[src/rtl/pwm_drv_if.sv]
`default_nettype none
// ============================================================================
//  Module      : pwm_drv_if
//  Description : Duty-request and PWM-output bundle between the digital
//                control loop (master) and the PWM output stage (slave).
//  Revision    : 1.0 - initial release
// ============================================================================
interface pwm_drv_if;
  logic [13:0] duty;       // signed duty request
  logic        wrt_duty;   // one-cycle strobe, duty valid
  logic        CH_A;       // forward drive PWM
  logic        CH_B;       // reverse drive PWM
  logic        prd_strt;   // pulse in the cycle the period counter is 0
  logic [13:0] duty_actv;  // duty governing the current period

  modport master (
    output duty,
    output wrt_duty,
    input  CH_A,
    input  CH_B,
    input  prd_strt,
    input  duty_actv
  );

  modport slave (
    input  duty,
    input  wrt_duty,
    output CH_A,
    output CH_B,
    output prd_strt,
    output duty_actv
  );
endinterface
`default_nettype wire

[src/rtl/pwm_drv.sv]
`default_nettype none
// ============================================================================
//  Module      : pwm_drv
//  Description : Complementary PWM output stage. Double-buffers the signed
//                duty word onto period boundaries, saturates its magnitude
//                and inserts a dead band whenever drive direction reverses.
//  Revision    : 1.0 - initial release
// ============================================================================
module pwm_drv #(
  parameter int CNT_W    = 13,  // period = 2^CNT_W clk cycles
  parameter int DEADTIME = 16   // dead band length in clk cycles
) (
  input  logic     clk,
  input  logic     rst,
  pwm_drv_if.slave bus
);

  typedef enum logic [1:0] {
    ST_OFF     = 2'd0,
    ST_DEAD    = 2'd1,
    ST_DRIVE_A = 2'd2,
    ST_DRIVE_B = 2'd3
  } state_t;

  typedef enum logic [1:0] {
    DIR_NONE = 2'd0,
    DIR_A    = 2'd1,
    DIR_B    = 2'd2
  } dir_t;

  localparam logic [CNT_W-1:0] CNT_LAST = {CNT_W{1'b1}};
  localparam logic [CNT_W-1:0] DEAD_CNT = CNT_W'(DEADTIME);

  // Drive direction implied by a signed duty word.
  function automatic dir_t dir_of(input logic [13:0] d);
    if (d == 14'd0)  dir_of = DIR_NONE;
    else if (d[13])  dir_of = DIR_B;
    else             dir_of = DIR_A;
  endfunction

  // |d| on 13 bits; the single unrepresentable value -8192 clamps to 8191.
  function automatic logic [12:0] mag_of(input logic [13:0] d);
    if (!d[13])              mag_of = d[12:0];
    else if (d == 14'h2000)  mag_of = 13'h1FFF;
    else                     mag_of = ~d[12:0] + 13'd1;
  endfunction

  logic [CNT_W-1:0] cnt;
  logic [13:0]      pending;
  logic [13:0]      duty_actv;
  logic             prd_strt;
  logic             ch_a;
  logic             ch_b;
  state_t           state;
  state_t           state_nxt;
  dir_t             last_dir;
  dir_t             last_dir_nxt;
  logic             ch_a_nxt;
  logic             ch_b_nxt;

  logic             period_end;
  logic [13:0]      duty_load;
  dir_t             new_dir;
  dir_t             cur_dir;
  logic [12:0]      mag;
  logic [CNT_W-1:0] on_cnt;
  logic             below_on;
  logic             in_dead;

  // A write landing on the last count bypasses pending so it is not lost.
  assign period_end = (cnt == CNT_LAST);
  assign duty_load  = bus.wrt_duty ? bus.duty : pending;
  assign new_dir    = dir_of(duty_load);
  assign cur_dir    = dir_of(duty_actv);
  assign mag        = mag_of(duty_actv);
  assign on_cnt     = mag[12 -: CNT_W];
  assign below_on   = (cnt < on_cnt);
  assign in_dead    = (cnt < DEAD_CNT);

  // Free-running period counter, duty double buffer and period-start pulse.
  always_ff @(posedge clk) begin
    if (rst) begin
      cnt       <= '0;
      pending   <= '0;
      duty_actv <= '0;
      prd_strt  <= 1'b0;
    end else begin
      cnt      <= cnt + CNT_W'(1);
      prd_strt <= period_end;
      if (bus.wrt_duty) pending <= bus.duty;
      if (period_end)   duty_actv <= duty_load;
    end
  end

  // Drive state, remembered direction and registered channel outputs.
  always_ff @(posedge clk) begin
    if (rst) begin
      state    <= ST_OFF;
      last_dir <= DIR_NONE;
      ch_a     <= 1'b0;
      ch_b     <= 1'b0;
    end else begin
      state    <= state_nxt;
      last_dir <= last_dir_nxt;
      ch_a     <= ch_a_nxt;
      ch_b     <= ch_b_nxt;
    end
  end

  // Channel levels for this count plus next state; each channel can only be
  // high in its own drive direction, so both can never be high together.
  always_comb begin
    state_nxt    = state;
    last_dir_nxt = last_dir;
    ch_a_nxt     = 1'b0;
    ch_b_nxt     = 1'b0;

    case (state)
      ST_DRIVE_A: ch_a_nxt = below_on;
      ST_DRIVE_B: ch_b_nxt = below_on;
      ST_DEAD: begin
        if (!in_dead) begin
          ch_a_nxt = below_on && (cur_dir == DIR_A);
          ch_b_nxt = below_on && (cur_dir == DIR_B);
        end
      end
      default: ;
    endcase

    // Dead band expires: hand over to the requested drive direction.
    if ((state == ST_DEAD) && (cnt == DEAD_CNT)) begin
      state_nxt    = (cur_dir == DIR_B) ? ST_DRIVE_B : ST_DRIVE_A;
      last_dir_nxt = cur_dir;
    end

    // Period boundary: the incoming duty decides the next period's mode.
    // last_dir survives OFF periods so a reversal through zero still waits.
    if (period_end) begin
      if (new_dir == DIR_NONE) begin
        state_nxt = ST_OFF;
      end else if ((last_dir_nxt != DIR_NONE) && (new_dir != last_dir_nxt)) begin
        state_nxt = ST_DEAD;
      end else begin
        state_nxt    = (new_dir == DIR_B) ? ST_DRIVE_B : ST_DRIVE_A;
        last_dir_nxt = new_dir;
      end
    end
  end

  assign bus.CH_A      = ch_a;
  assign bus.CH_B      = ch_b;
  assign bus.prd_strt  = prd_strt;
  assign bus.duty_actv = duty_actv;

endmodule
`default_nettype wire

[src/flat_wrapper.sv]
// flat-port wrapper written by rule: the top's interface ports become plain ports
module pwm_drv_flat 
#(
  parameter int CNT_W    = 13,                                
  parameter int DEADTIME = 16                                    
)
  (clk, rst, bus_duty, bus_wrt_duty, bus_CH_A, bus_CH_B, bus_prd_strt, bus_duty_actv);
  pwm_drv_if bus_i ();
  input  logic clk;
  input  logic rst;
  input wire logic [$bits(bus_i.duty)-1:0] bus_duty;
  input wire logic [$bits(bus_i.wrt_duty)-1:0] bus_wrt_duty;
  output wire logic [$bits(bus_i.CH_A)-1:0] bus_CH_A;
  output wire logic [$bits(bus_i.CH_B)-1:0] bus_CH_B;
  output wire logic [$bits(bus_i.prd_strt)-1:0] bus_prd_strt;
  output wire logic [$bits(bus_i.duty_actv)-1:0] bus_duty_actv;
  assign bus_i.duty = bus_duty;
  assign bus_i.wrt_duty = bus_wrt_duty;
  assign bus_CH_A = bus_i.CH_A;
  assign bus_CH_B = bus_i.CH_B;
  assign bus_prd_strt = bus_i.prd_strt;
  assign bus_duty_actv = bus_i.duty_actv;
  pwm_drv #(.CNT_W(CNT_W), .DEADTIME(DEADTIME)) u_core (.clk(clk), .rst(rst), .bus(bus_i));
endmodule
[config.mk]
export PLATFORM = asap7
export DESIGN_NAME = pwm_drv_flat
export DESIGN_NICKNAME = d
export VERILOG_FILES = /design/src/rtl/pwm_drv_if.sv /design/src/rtl/pwm_drv.sv /design/src/flat_wrapper.sv
export SDC_FILE = /design/constraint.sdc
export NUM_CORES = 1
export LEC_CHECK = 0
export BUFFER_PORTS_ARGS = -buffer_cell BUFx2_ASAP7_75t_R
export CELL_PAD_IN_SITES_DETAIL_PLACEMENT = 0
export CELL_PAD_IN_SITES_GLOBAL_PLACEMENT = 1
export CORE_AREA = 1.5 1.5 14.1 13
export CORNER = BC
export DETAILED_ROUTE_END_ITERATION = 10
export DIE_AREA = 0 0 15.6 14.5
export GPL_ROUTABILITY_DRIVEN = 1
export PLACE_DENSITY = 0.63
export SLEW_MARGIN = 25
export SYNTH_ARGS = -nofsm -noshare
export SYNTH_HDL_FRONTEND = slang
export SYNTH_SLANG_ARGS = --single-unit
[constraint.sdc]
# times in ps, capacitances in fF
create_clock -name clk -period 435 [get_ports clk]
set_input_delay 87 -clock clk [delete_from_list [all_inputs] [get_ports clk]]
set_output_delay 87 -clock clk [all_outputs]
set_load 0.5 [all_outputs]
==> results by group, run 1 <==
Run status
  • Status: finished clean

GRT
  • Largest net degree at the start of global routing: 32
  • First-pass GRT wire length: 1.39 mm
  • Gr usage total: 4.66%
  • Number of global-route vias before repair: 2,658
  • Overflow after GRT: 0

Floorplan
  • Row cnt: between 40 and 50
  • IO Pins: 34
  • Initial Utilization: 30.2%
  • Die width: 15.6 um
  • Core Footprint: approximately 140 sq um
  • Chip height: 14.5 um
  • Die area: ~230 sq um

Clocking
  • Skew-Pair Late Insertion Delay: approximately 44 ps
  • H-tree depth: 2
  • CTS Root Cell: BUFx4
  • Clock-pin slew on the worst setup and hold paths: roughly 22 ps
  • CTS tree: done
  • Post-CTS Resized: 0
  • Post-CTS Hold Buffers: 0
  • TritonCTS Buffers: 5
  • Clock tree buffer depth: 2
  • Clock sink count: 48
  • Postcts setup bufs: 0

STA
  • Tcrit/Tclk final: between 60% and 70%
  • Worst slew pin tran: just under 100 ps
  • Max Clk Rate: 3370 MHz
  • Fin crit period: 297 ps
  • Final Slew Violations: 0
  • Setup-failing EPs final: 0
  • RSZ-0062 raised after global routing: no
  • Worst-case clock skew: 2.96 ps
  • Hold Vio Cnt, Final: 0
  • Fin Setup TNS: 0 ps
  • Rel. slew slack: approximately 70%

Critical path
  • Crit path capture type: flop
  • Crit Path Class: flop to flop
  • Critical Path RT: between 400 and 500 ps
  • CP max stage cell: DFFHQNx1
  • Crit-path cells: OR4x2 > OR5x1 > OR3x2 > NOR2x2 > NOR2x1 > OR2x2 > OA211x2
  • Startpoint types: flop
  • R2R Setup Slk: roughly 140 ps
  • Critical path's largest stage delay: 59 ps
  • Crit-path max FO: 30
  • Reg2reg path depth: 7
  • Critical Path AT: ~340 ps

Route
  • Routed length on M2: 401 um
  • M4 wire length: 69 um
  • Final ANT Viol Nets: 0
  • Drt drc: 0
  • WL final: roughly 900 um
  • Vias/cell: 6.84
  • Pre-antenna DRT Iters: 2
  • M3 wire len: 394 um
  • Initial drt markers: 56
  • Vias: around 3,000
  • Wire length per cell: about 2.0 um

Synthesis
  • Avg Cell Area, Syn: 0.126 sq um
  • Sequential element share of the synthesized area: between 30 and 40%
  • Syn Nets: about 360
  • Synth warn: 1
  • Post-synthesis register bit count: 48
  • Syn Inst Count: about 340
  • Post-Syn Area: ~43 sq um
  • Largest cells by area after synthesis: DFFHQNx1 32%, NAND2x1 7.5%, OA211x2 6.8%
  • Yosys top cell by area: DFFHQNx1
  • Top_reg_cell synth: DFFHQNx1
  • Synth unique cells: 37
  • Post-synth ARST share: 0%
  • Yosys top cell area share: 32.5%

Power
  • Int Power: ~0.00023 W
  • Worst vdd ir: ~1.9 mV
  • Switching Share: around 25%
  • Reg power frac: between 50% and 60%
  • Combinational power share: under 10%
  • Clock share of power: around 36%
  • P_sw: ~0.000078 W
  • Lkg Pwr: around 32 nW
  • PD cells: roughly 6600 nW/um^2

Flow run
  • Number of max-cap violations: 0

Cells and area
  • Fillers: 690
  • Area added between synthesis and finish: 8.29%
  • Layout cell share with drive strength beyond 1: roughly two fifths
  • Commonest non-fill, non-tap cell in the layout: DFFHQNx1
  • Total Nets Final: around 380
  • Antenna fix cells: 0
  • Commonest non-fill, non-tap cells in the layout: 48 x DFFHQNx1, 37 x NAND2x1, 33 x BUFx2
  • Layout Cells excl Fill: approximately 440

Placement
  • IO Port Bufs: 33
  • Gpl congestion: 0.527
  • Dpl hpwl: around 680 um
  • Placed insts: around 440

Worst hold path
  • Hold Path Class: flop to flop
  • WHS Path Cells: 2
[area by class of cell]
cell class,instances,area (sq um),share of cell area (%)
clock buffer,7,0.860,1.84
clock inverter,1,0.117,0.250
inverter,25,1.09,2.34
multi-input combinational,243,25.6,54.8
sequential,48,14.0,30.0
tap,84,2.45,5.25
timing repair buffer,35,2.58,5.53
[path summary, 6_finish.rpt]
kind,from,to
min,u_core.pending[8]$_SDFF_PP0_,u_core.pending[8]$_SDFF_PP0_
min reg2reg,u_core.pending[8]$_SDFF_PP0_,u_core.pending[8]$_SDFF_PP0_
max reg2reg,u_core.cnt[0]$_SDFF_PP0_,u_core.state[0]$_SDFFE_PP0P_
max,u_core.cnt[0]$_SDFF_PP0_,u_core.state[0]$_SDFFE_PP0P_
[cell usage after synthesis, drive strengths merged (4+ instances only)]
cell,n
INV,25
OR2,9
OA21,24
XNOR2,10
BUF,26
NAND2,37
AO21,14
AND5,4
AND2,15
DFFHQN,48
OR4,6
OAI21,9
OR3,8
AND3,18
AND4,13
NOR2,23
XOR2,5
OA211,25
[stage by stage]
stage	hold slack, ps	utilization (%)	setup slack [ps]	cell area, sq um	power (W)
floorplan	44.8	-	159	43.1	0.000202
global placement	48.0	32.0	138	45.7	0.000205
detailed placement	47.7	32.0	135	45.7	0.000205
CTS	48.5	32.7	139	46.7	0.000312
global route	50.1	32.7	129	46.7	0.000317
finish	48.3	32.7	138	46.7	0.000310
[per-layer routing]
layer	GRT usage [%]	vias to the layer above	share of wire (%)
M7	0	-	0
M5	0.683	0	1.3
M4	1.90	19	7.9
M6	0	0	0
M1	-	1224	-
M3	8.51	144	45
M2	11.6	1644	46
[flip-flops by register name (all words and copies together), names as in the netlist]
name,flops
u_core.bus.CH_A,1
u_core.bus.CH_B,1
u_core.bus.duty_actv,14
u_core.bus.prd_strt,1
u_core.cnt,13
u_core.last_dir,2
u_core.pending,14
u_core.state,2
[power groups by stage]
stage / combinational [W] / sequential [W] / clock, W
4_1_cts: 0.0000267 / 0.000172 / 0.000113
5_1_grt: 0.0000280 / 0.000172 / 0.000117
3_3_place_gp: 0.0000266 / 0.000178 / 0
2_1_floorplan: 0.0000246 / 0.000177 / 0
6_report: 0.0000264 / 0.000172 / 0.000111
3_5_place_dp: 0.0000266 / 0.000179 / 0
[worst max-delay path: cells and delay by family (launching register included)]
kind,cells,cell delay (ps)
AOI/OAI and AO/OA,1,21
DFF,1,59
and+or+nand+nor,6,210
[kinds of logic (layout without fill, tap and decap cells)]
family,Yosys count,count (layout),synth area share (%)
XOR/XNOR,15,15,5.58
buffers and inverters,51,68,8.18
flip-flops,48,48,32.5
AND/OR/NAND/NOR,139,139,30.1
AO/OA/AOI/OAI,87,87,23.0
adder cells (fa/ha/maj),2,2,0.609
(Power assumes the default switching activity.)
==> inputs of run 2 (changes only) <==
--- a/config.mk
+++ b/config.mk
@@ -5,15 +5,16 @@
 export SDC_FILE = /design/constraint.sdc
 export NUM_CORES = 1
 export LEC_CHECK = 0
+export ABC_AREA = 1
 export BUFFER_PORTS_ARGS = -buffer_cell BUFx2_ASAP7_75t_R
 export CELL_PAD_IN_SITES_DETAIL_PLACEMENT = 0
 export CELL_PAD_IN_SITES_GLOBAL_PLACEMENT = 1
-export CORE_AREA = 1.5 1.5 14.1 13
+export CORE_AREA = 1.5 1.5 14.6 13.5
 export CORNER = BC
 export DETAILED_ROUTE_END_ITERATION = 10
-export DIE_AREA = 0 0 15.6 14.5
+export DIE_AREA = 0 0 16.1 15
 export GPL_ROUTABILITY_DRIVEN = 1
-export PLACE_DENSITY = 0.63
+export PLACE_DENSITY = 0.65
 export SLEW_MARGIN = 25
 export SYNTH_ARGS = -nofsm -noshare
 export SYNTH_HDL_FRONTEND = slang
==> constraint.sdc (replaced) <==
# times in ps, capacitances in fF
create_clock -name clk -period 270 [get_ports clk]
set_input_delay 54 -clock clk [delete_from_list [all_inputs] [get_ports clk]]
set_output_delay 54 -clock clk [all_outputs]
set_load 0.5 [all_outputs]
==> results by group, run 2 <==
Critical path
  • Startpoint types: flop
  • Crit Path Class: flop to flop
  • Crit-path max FO: 13 (-57%)
  • Crit path capture type: flop
  • Critical Path AT: 298 ps (-44 ps)
  • Critical Path RT: 313 ps (-167 ps)

Floorplan
  • IO Pins: 34 (unchanged)
  • Die area: 242 sq um (+6.8%)
  • Row cnt: 44 (+4.8%)
  • Die width: 16.1 um (+3.2%)
  • Core Footprint: 155 sq um (+8.8%)
  • Chip height: 15 um (+3.4%)
  • Initial Utilization: 30.1% (-0.070 points)

Route
  • Initial drt markers: 51 (-8.9%)
  • Vias: 3,035 (+0.13%)
  • Wire length per cell: 1.74 um (-12%)
  • M3 wire len: 424 um (+7.6%)
  • WL final: 882 um (+0.68%)
  • Vias/cell: 5.97 (-13%)
  • M4 wire length: 34 um (-51%)
  • Final ANT Viol Nets: 0 (unchanged)
  • Drt drc: 0 (unchanged)
  • Pre-antenna DRT Iters: 2 (unchanged)
  • Routed length on M2: 391 um (-2.5%)

Synthesis
  • Synth warn: 1 (unchanged)
  • Syn Inst Count: 384 (+12%)
  • Yosys top cell area share: 29.9% (-2.6 points)
  • Yosys top cell by area: DFFHQNx1
  • Avg Cell Area, Syn: 0.122 sq um (-3.3%)
  • Post-synthesis register bit count: 48 (unchanged)
  • Sequential element share of the synthesized area: 29.9% (-2.6 points)
  • Syn Nets: 401 (+12%)
  • Top_reg_cell synth: DFFHQNx1
  • Largest cells by area after synthesis: DFFHQNx1 30%, NAND2x1 10%, NOR2x1 9.0%
  • Most frequent cell after synthesis: NAND2x1
  • Post-synth ARST share: 0% (unchanged)
  • Synth unique cells: 32 (-14%)
  • Post-Syn Area: 46.8 sq um (+8.6%)
  • Commonest cells in the synthesized netlist: 56 x NAND2x1, 48 x DFFHQNx1, 48 x NOR2x1

Power
  • Worst vdd ir: 2.42 mV (+30%)
  • Switching Share: 26.4% (+1.4 points)
  • Lkg Pwr: 34.5 nW (+8.5%)
  • PD cells: 9130 nW/um^2 (+38%)
  • P_sw: 0.000126 W (+63%)
  • Int Power: 0.000351 W (+51%)
  • Clock share of power: 32.2% (-3.8 points)
  • Reg power frac: 57.5% (+2.0 points)
  • Combinational power share: 10.3% (+1.8 points)
  • Tot Pwr: 0.000477 W (+54%)

STA
  • Fin crit period: 255 ps (-41.7 ps)
  • Final Slew Violations: 0 (unchanged)
  • Rel. slew slack: 77.2% (+7.2 points)
  • Max Clk Rate: 3920 MHz (+16%)
  • Hold Vio Cnt, Final: 0 (unchanged)
  • RSZ-0062 raised after global routing: no
  • Worst hold margin: 33.7 ps (-14.7 ps)
  • Fin Setup TNS: 0 ps (unchanged)
  • Tcrit/Tclk final: 94.5% (+26 points)
  • Worst slew pin tran: 73.1 ps (-23.1 ps)
  • Setup-failing EPs final: 0 (unchanged)
  • Worst-case clock skew: 3.23 ps (+0.269 ps)

Clocking
  • Clock-pin slew on the worst setup and hold paths: 23 ps (about the same)
  • Post-CTS Hold Buffers: 0 (unchanged)
  • Post-CTS Resized: 0 (unchanged)
  • TritonCTS Buffers: 5 (unchanged)
  • H-tree depth: 2 (unchanged)
  • Clock tree buffer depth: 2 (unchanged)
  • Skew-Pair Late Insertion Delay: 45 ps (about the same)
  • Postcts setup bufs: 0 (unchanged)
  • CTS Root Cell: BUFx4
  • CTS tree: done
  • Clock sink count: 48 (unchanged)

Cells and area
  • Commonest non-fill, non-tap cells in the layout: 56 x NAND2x1, 48 x NOR2x1, 48 x DFFHQNx1
  • Top Registers: u_core.bus.duty_actv: 14 flops, u_core.pending: 14 flops, u_core.cnt: 13 flops
  • Commonest non-fill, non-tap cell in the layout: NAND2x1
  • Layout cell share with drive strength beyond 1: 31.7% (-7.3 points)
  • Area added between synthesis and finish: 11.6%
  • Antenna fix cells: 0 (unchanged)
  • Total Nets Final: 436 (+16%)

GRT
  • Gr usage total: 4.56% (-0.10 points)
  • Largest net degree at the start of global routing: 21 (-34%)
  • First-pass GRT wire length: 1.43 mm (+2.7%)
  • Overflow after GRT: 0 (unchanged)
  • Number of global-route vias before repair: 2,937 (+10%)

Flow run
  • Number of max-cap violations: 0 (unchanged)

Worst hold path
  • Hold Path Class: input port to flop

Placement
  • Dpl hpwl: 728 um (+7.3%)
  • IO Port Bufs: 33 (unchanged)
  • Gpl congestion: 0.529 (+0.36%)

Run status
  • Status: finished clean
## run 2: changes by cell type after synthesis, moves of 9 or more
cell,previous run,this run
OA21x2,24,15
XNOR2x2,10,0
OA211x2,25,0
OAI22x1,1,13
OAI21x1,9,18
AOI21x1,2,18
AND4x1,13,3
NAND2x2,0,9
INVx1,25,42
NAND2x1,37,56
NOR2x1,22,48
## run 2: metrics by stage
| stage | util (%) | worst slack [ps] | std cells | area [sq um] |
|---|---|---|---|---|
| detailed placement | 33.0 | 7.46 | 498 | 51.2 |
| CTS | 33.5 | 9.71 | 506 | 52.0 |
| floorplan | - | 28.4 | 384 | 46.8 |
| global placement | 33.0 | 8.56 | 498 | 51.2 |
| finish | 33.6 | 14.9 | 508 | 52.2 |
| global route | 33.6 | 4.61 | 508 | 52.2 |
## run 2: final cells by class
| type | count | area (sq um) |
|---|---|---|
| Clock buffer | 6 | 0.627 |
| Inverter | 45 | 2.04 |
| Fill cell | 759 | 103 |
| Clock inverter | 2 | 0.175 |
| Multi-Input combinational cell | 270 | 28.9 |
| Timing Repair Buffer | 49 | 3.92 |
| Sequential cell | 48 | 14.0 |
| Tap cell | 88 | 2.57 |
## run 2: power groups by stage
stage	clock, W	sequential, W	combinational [W]
after CTS	0.000157	0.000275	0.0000495
final	0.000153	0.000275	0.0000491
after detailed placement	0	0.000285	0.0000493
after floorplan	0	0.000286	0.0000392
after global placement	0	0.000285	0.0000494
after global routing	0.000163	0.000275	0.0000517
## run 2: worst paths after layout
| check | start | endpoint | slack [ps] | depth (start not counted) |
|---|---|---|---|---|
| min reg2reg | u_core.bus.duty_actv[12]$_SDFFE_PP0P_ | u_core.bus.duty_actv[12]$_SDFFE_PP0P_ | 39 | 1 |
| max reg2reg | u_core.cnt[0]$_SDFF_PP0_ | u_core.bus.duty_actv[10]$_SDFFE_PP0P_ | 15 | 12 |
| min | bus_duty[3] | u_core.bus.duty_actv[3]$_SDFFE_PP0P_ | 34 | 4 |
| max | u_core.cnt[0]$_SDFF_PP0_ | u_core.bus.duty_actv[10]$_SDFFE_PP0P_ | 15 | 12 |
## run 2: cells by family after synthesis
group,share of synthesized area (%)
AND/OR/NAND/NOR,38.8
AO/OA/AOI/OAI,18.3
XOR/XNOR,4.11
adder cells (fa/ha/maj),0.561
buffers and inverters,8.32
flip-flops,29.9
## run 2: layer usage
layer  GRT usage, %  vias up  share of wire, %
M6                0        0                 0
M2             10.2     1638                44
M3             9.02       77                48
M4             1.14       30               3.9
M5             1.71        0               3.6
M1                -     1290                 -
M7                0        -                 0
## run 2: critical path: stages, from the launching register on
cell,delay (ps)
DFFHQNx1,52
NOR2x2,17
AND3x2,19
NAND2x2,15
NOR2x2,12
AND2x4,20
NAND3x2,13
NOR2x2,14
NAND2x2,18
NOR2x2,14
NAND2x2,15
BUFx6f,20
OAI22x1,13
==> inputs of run 3 (changes only) <==
--- a/config.mk
+++ b/config.mk
@@ -14,7 +14,9 @@
 export DETAILED_ROUTE_END_ITERATION = 10
 export DIE_AREA = 0 0 16.1 15
 export GPL_ROUTABILITY_DRIVEN = 1
+export GPL_TIMING_DRIVEN = 0
 export PLACE_DENSITY = 0.65
+export REMOVE_ABC_BUFFERS = 1
 export SLEW_MARGIN = 25
 export SYNTH_ARGS = -nofsm -noshare
 export SYNTH_HDL_FRONTEND = slang
==> results by group, run 3 (synthesis results as in run 2) <==
Run status
  • Status: finished clean

STA
  • Hold Vio Cnt, Final: 0 (unchanged)
  • Max Clk Rate: 3870 MHz (-1.3%)
  • Fin crit period: 259 ps (+3.47 ps)
  • PnR worst setup slack: 11.4 ps (-3.47 ps)
  • RSZ-0062 raised after global routing: no
  • Worst-case clock skew: 3.20 ps (-0.0304 ps)
  • Worst slew pin tran: 124 ps (+50.7 ps)
  • Tcrit/Tclk final: 95.8% (+1.3 points)
  • Worst hold margin: 35.6 ps (+1.92 ps)
  • Final Slew Violations: 0 (unchanged)
  • Fin Setup TNS: 0 ps (unchanged)
  • Setup-failing EPs final: 0 (unchanged)
  • Rel. slew slack: 61.3% (-16 points)

Power
  • Worst vdd ir: 2.40 mV (-0.86%)
  • Tot Pwr: 0.000479 W (+0.48%)
  • Lkg Pwr: 32.9 nW (-4.8%)
  • PD cells: 9400 nW/um^2 (+2.9%)

Floorplan
  • Die area: 242 sq um (unchanged)
  • IO Pins: 34 (unchanged)
  • Die width: 16.1 um (unchanged)
  • Row cnt: 44 (unchanged)
  • Chip height: 15 um (unchanged)
  • Core Footprint: 155 sq um (unchanged)
  • Initial Utilization: 30.1% (unchanged)

Route
  • WL final: 860 um (-2.5%)
  • Vias/cell: 6.05 (+1.2%)
  • Wire length per cell: 1.74 um (+0.47%)
  • Final ANT Viol Nets: 0 (unchanged)
  • Vias: 2,982 (-1.7%)
  • Drt drc: 0 (unchanged)
  • Initial drt markers: 22 (-57%)
  • Pre-antenna DRT Iters: 3 (+1)

Cells and area
  • Layout cell share with drive strength beyond 1: 29.6% (-2.0 points)
  • Total Nets Final: 422 (-3.2%)
  • Antenna fix cells: 0 (unchanged)
  • Commonest non-fill, non-tap cells in the layout: 56 x NAND2x1, 48 x NOR2x1, 47 x DFFHQNx1
  • Area added between synthesis and finish: 9.00%
  • Commonest non-fill, non-tap cell in the layout: NAND2x1
  • Final instance area: 51.0 sq um (-2.3%)
  • Top Registers: u_core.bus.duty_actv: 14 flops, u_core.pending: 14 flops, u_core.cnt: 13 flops

Critical path
  • Critical Path RT: 305 ps (-7 ps)
  • Critical Path End: u_core.bus.CH_A$_SDFF_PP0_
  • Worst R2R End: u_core.bus.CH_A$_SDFF_PP0_
  • Critical path's largest stage delay: 68 ps (+17 ps)
  • Worst path bufs/invs: 2 (+1)
  • Crit-path max FO: 12 (-1)
  • Crit path capture type: flop
  • R2R Setup Slk: 11 ps (-3 ps)
  • Most frequent CP cell: NAND2x1
  • CP max stage cell: DFFHQNx2
  • Reg2reg path depth: 11 (-1)
  • Crit Path Class: flop to flop
  • Crit-path cells: INVx3 > OAI21x1 > NAND2x1 > INVx1 > NAND2x1 > AOI21x1 > XOR2x2 > NOR2x1 > NAND2x1 > AOI21x1 > NOR3x1
  • Critical Path AT: 294 ps (-4 ps)
  • Startpoint types: flop
  • Stages on the worst setup path: 11 (-1)
  • Worst reg2reg path startpoint: u_core.bus.duty_actv[13]$_SDFFE_PP0P_
  • Crit path from: u_core.bus.duty_actv[13]$_SDFFE_PP0P_
  • CP delay by family, top: flip-flops

Placement
  • IO Port Bufs: 33 (unchanged)
  • Dpl hpwl: 690 um (-5.2%)
  • Gpl congestion: 0.529 (unchanged)
  • Dpl cell area: 49.9 sq um (-2.5%)
  • Worst slack, placed: -43.1 ps (-50.6 ps)

GRT
  • Gr usage total: 4.45% (-0.11 points)
  • First-pass GRT wire length: 1.40 mm (-1.9%)
  • Number of global-route vias before repair: 2,877 (-2.0%)
  • Overflow after GRT: 0 (unchanged)
  • Largest net degree at the start of global routing: 29 (+38%)

Clocking
  • H-tree depth: 2 (unchanged)
  • Clock sink count: 48 (unchanged)
  • TritonCTS Buffers: 5 (unchanged)
  • Post-CTS Hold Buffers: 0 (unchanged)
  • Clock tree buffer depth: 2 (unchanged)
  • Skew-Pair Late Insertion Delay: 43 ps (-2 ps)
  • CTS tree: done
  • CTS Root Cell: BUFx4
  • Clock-pin slew on the worst setup and hold paths: 19 ps (-3 ps)

Flow run
  • Number of max-cap violations: 0 (unchanged)

Worst hold path
  • Hold Path Class: input port to flop
  • WHS Path Cells: 5 (+1)
[run 3: how the worst min path moves through the flow]
stage | from | endpoint | slack [ps]
6_report | bus_duty[10] | u_core.bus.duty_actv[10]$_SDFFE_PP0P_ | 36
5_1_grt | bus_duty[1] | u_core.pending[1]$_SDFF_PP0_ | 33
4_1_cts | bus_duty[1] | u_core.bus.duty_actv[1]$_SDFFE_PP0P_ | 34
3_5_place_dp | u_core.bus.duty_actv[12]$_SDFFE_PP0P_ | u_core.bus.duty_actv[12]$_SDFFE_PP0P_ | 39
3_3_place_gp | u_core.bus.duty_actv[12]$_SDFFE_PP0P_ | u_core.bus.duty_actv[12]$_SDFFE_PP0P_ | 39
2_1_floorplan | u_core.bus.duty_actv[12]$_SDFFE_PP0P_ | u_core.bus.duty_actv[12]$_SDFFE_PP0P_ | 36
[run 3: area by class of cell]
class | instances | area [sq um]
clock buffer | 7 | 0.816
fill | 756 | 104
inverter | 45 | 2.07
multi-input combinational | 270 | 28.9
sequential | 48 | 14.0
tap | 88 | 2.57
timing repair buffer | 35 | 2.64
[run 3: power breakdown]
group | switching [W] | total, W | internal (W)
sequential | 0.00000311 | 0.000275 | 0.000272
clock | 0.0000834 | 0.000158 | 0.0000744
combinational | 0.0000277 | 0.0000463 | 0.0000186
[run 3: what timing repair did]
item / CTS / global route
setup buffers: 0 / 2
endpoints found under the setup margin: 3 / 16
gates resized for setup: 2 / 1
[run 3: per-stage QoR]
stage          instances  utilization, %
3_3_place_gp         484            32.2
3_5_place_dp         484            32.2
2_1_floorplan        363               -
6_report             493            32.9
5_1_grt              493            32.9
4_1_cts              491            32.7
[run 3: worst min-delay path, stage by stage]
cell and delay, ps:
BUFx2 11, NAND2x1 7, OAI21x1 7, INVx1 7
OAI22x1 6
[run 3: per-layer routing]
| metal | up-vias | GRT usage [%] | wire length [um] |
|---|---|---|---|
| M1 | 1261 | - | - |
| M2 | 1620 | 11.1 | 421 |
| M3 | 79 | 7.89 | 368 |
| M4 | 22 | 1.47 | 47 |
| M5 | 0 | 1.27 | 22 |
| M6 | 0 | 0 | 0 |
| M7 | - | 0 | 0 |
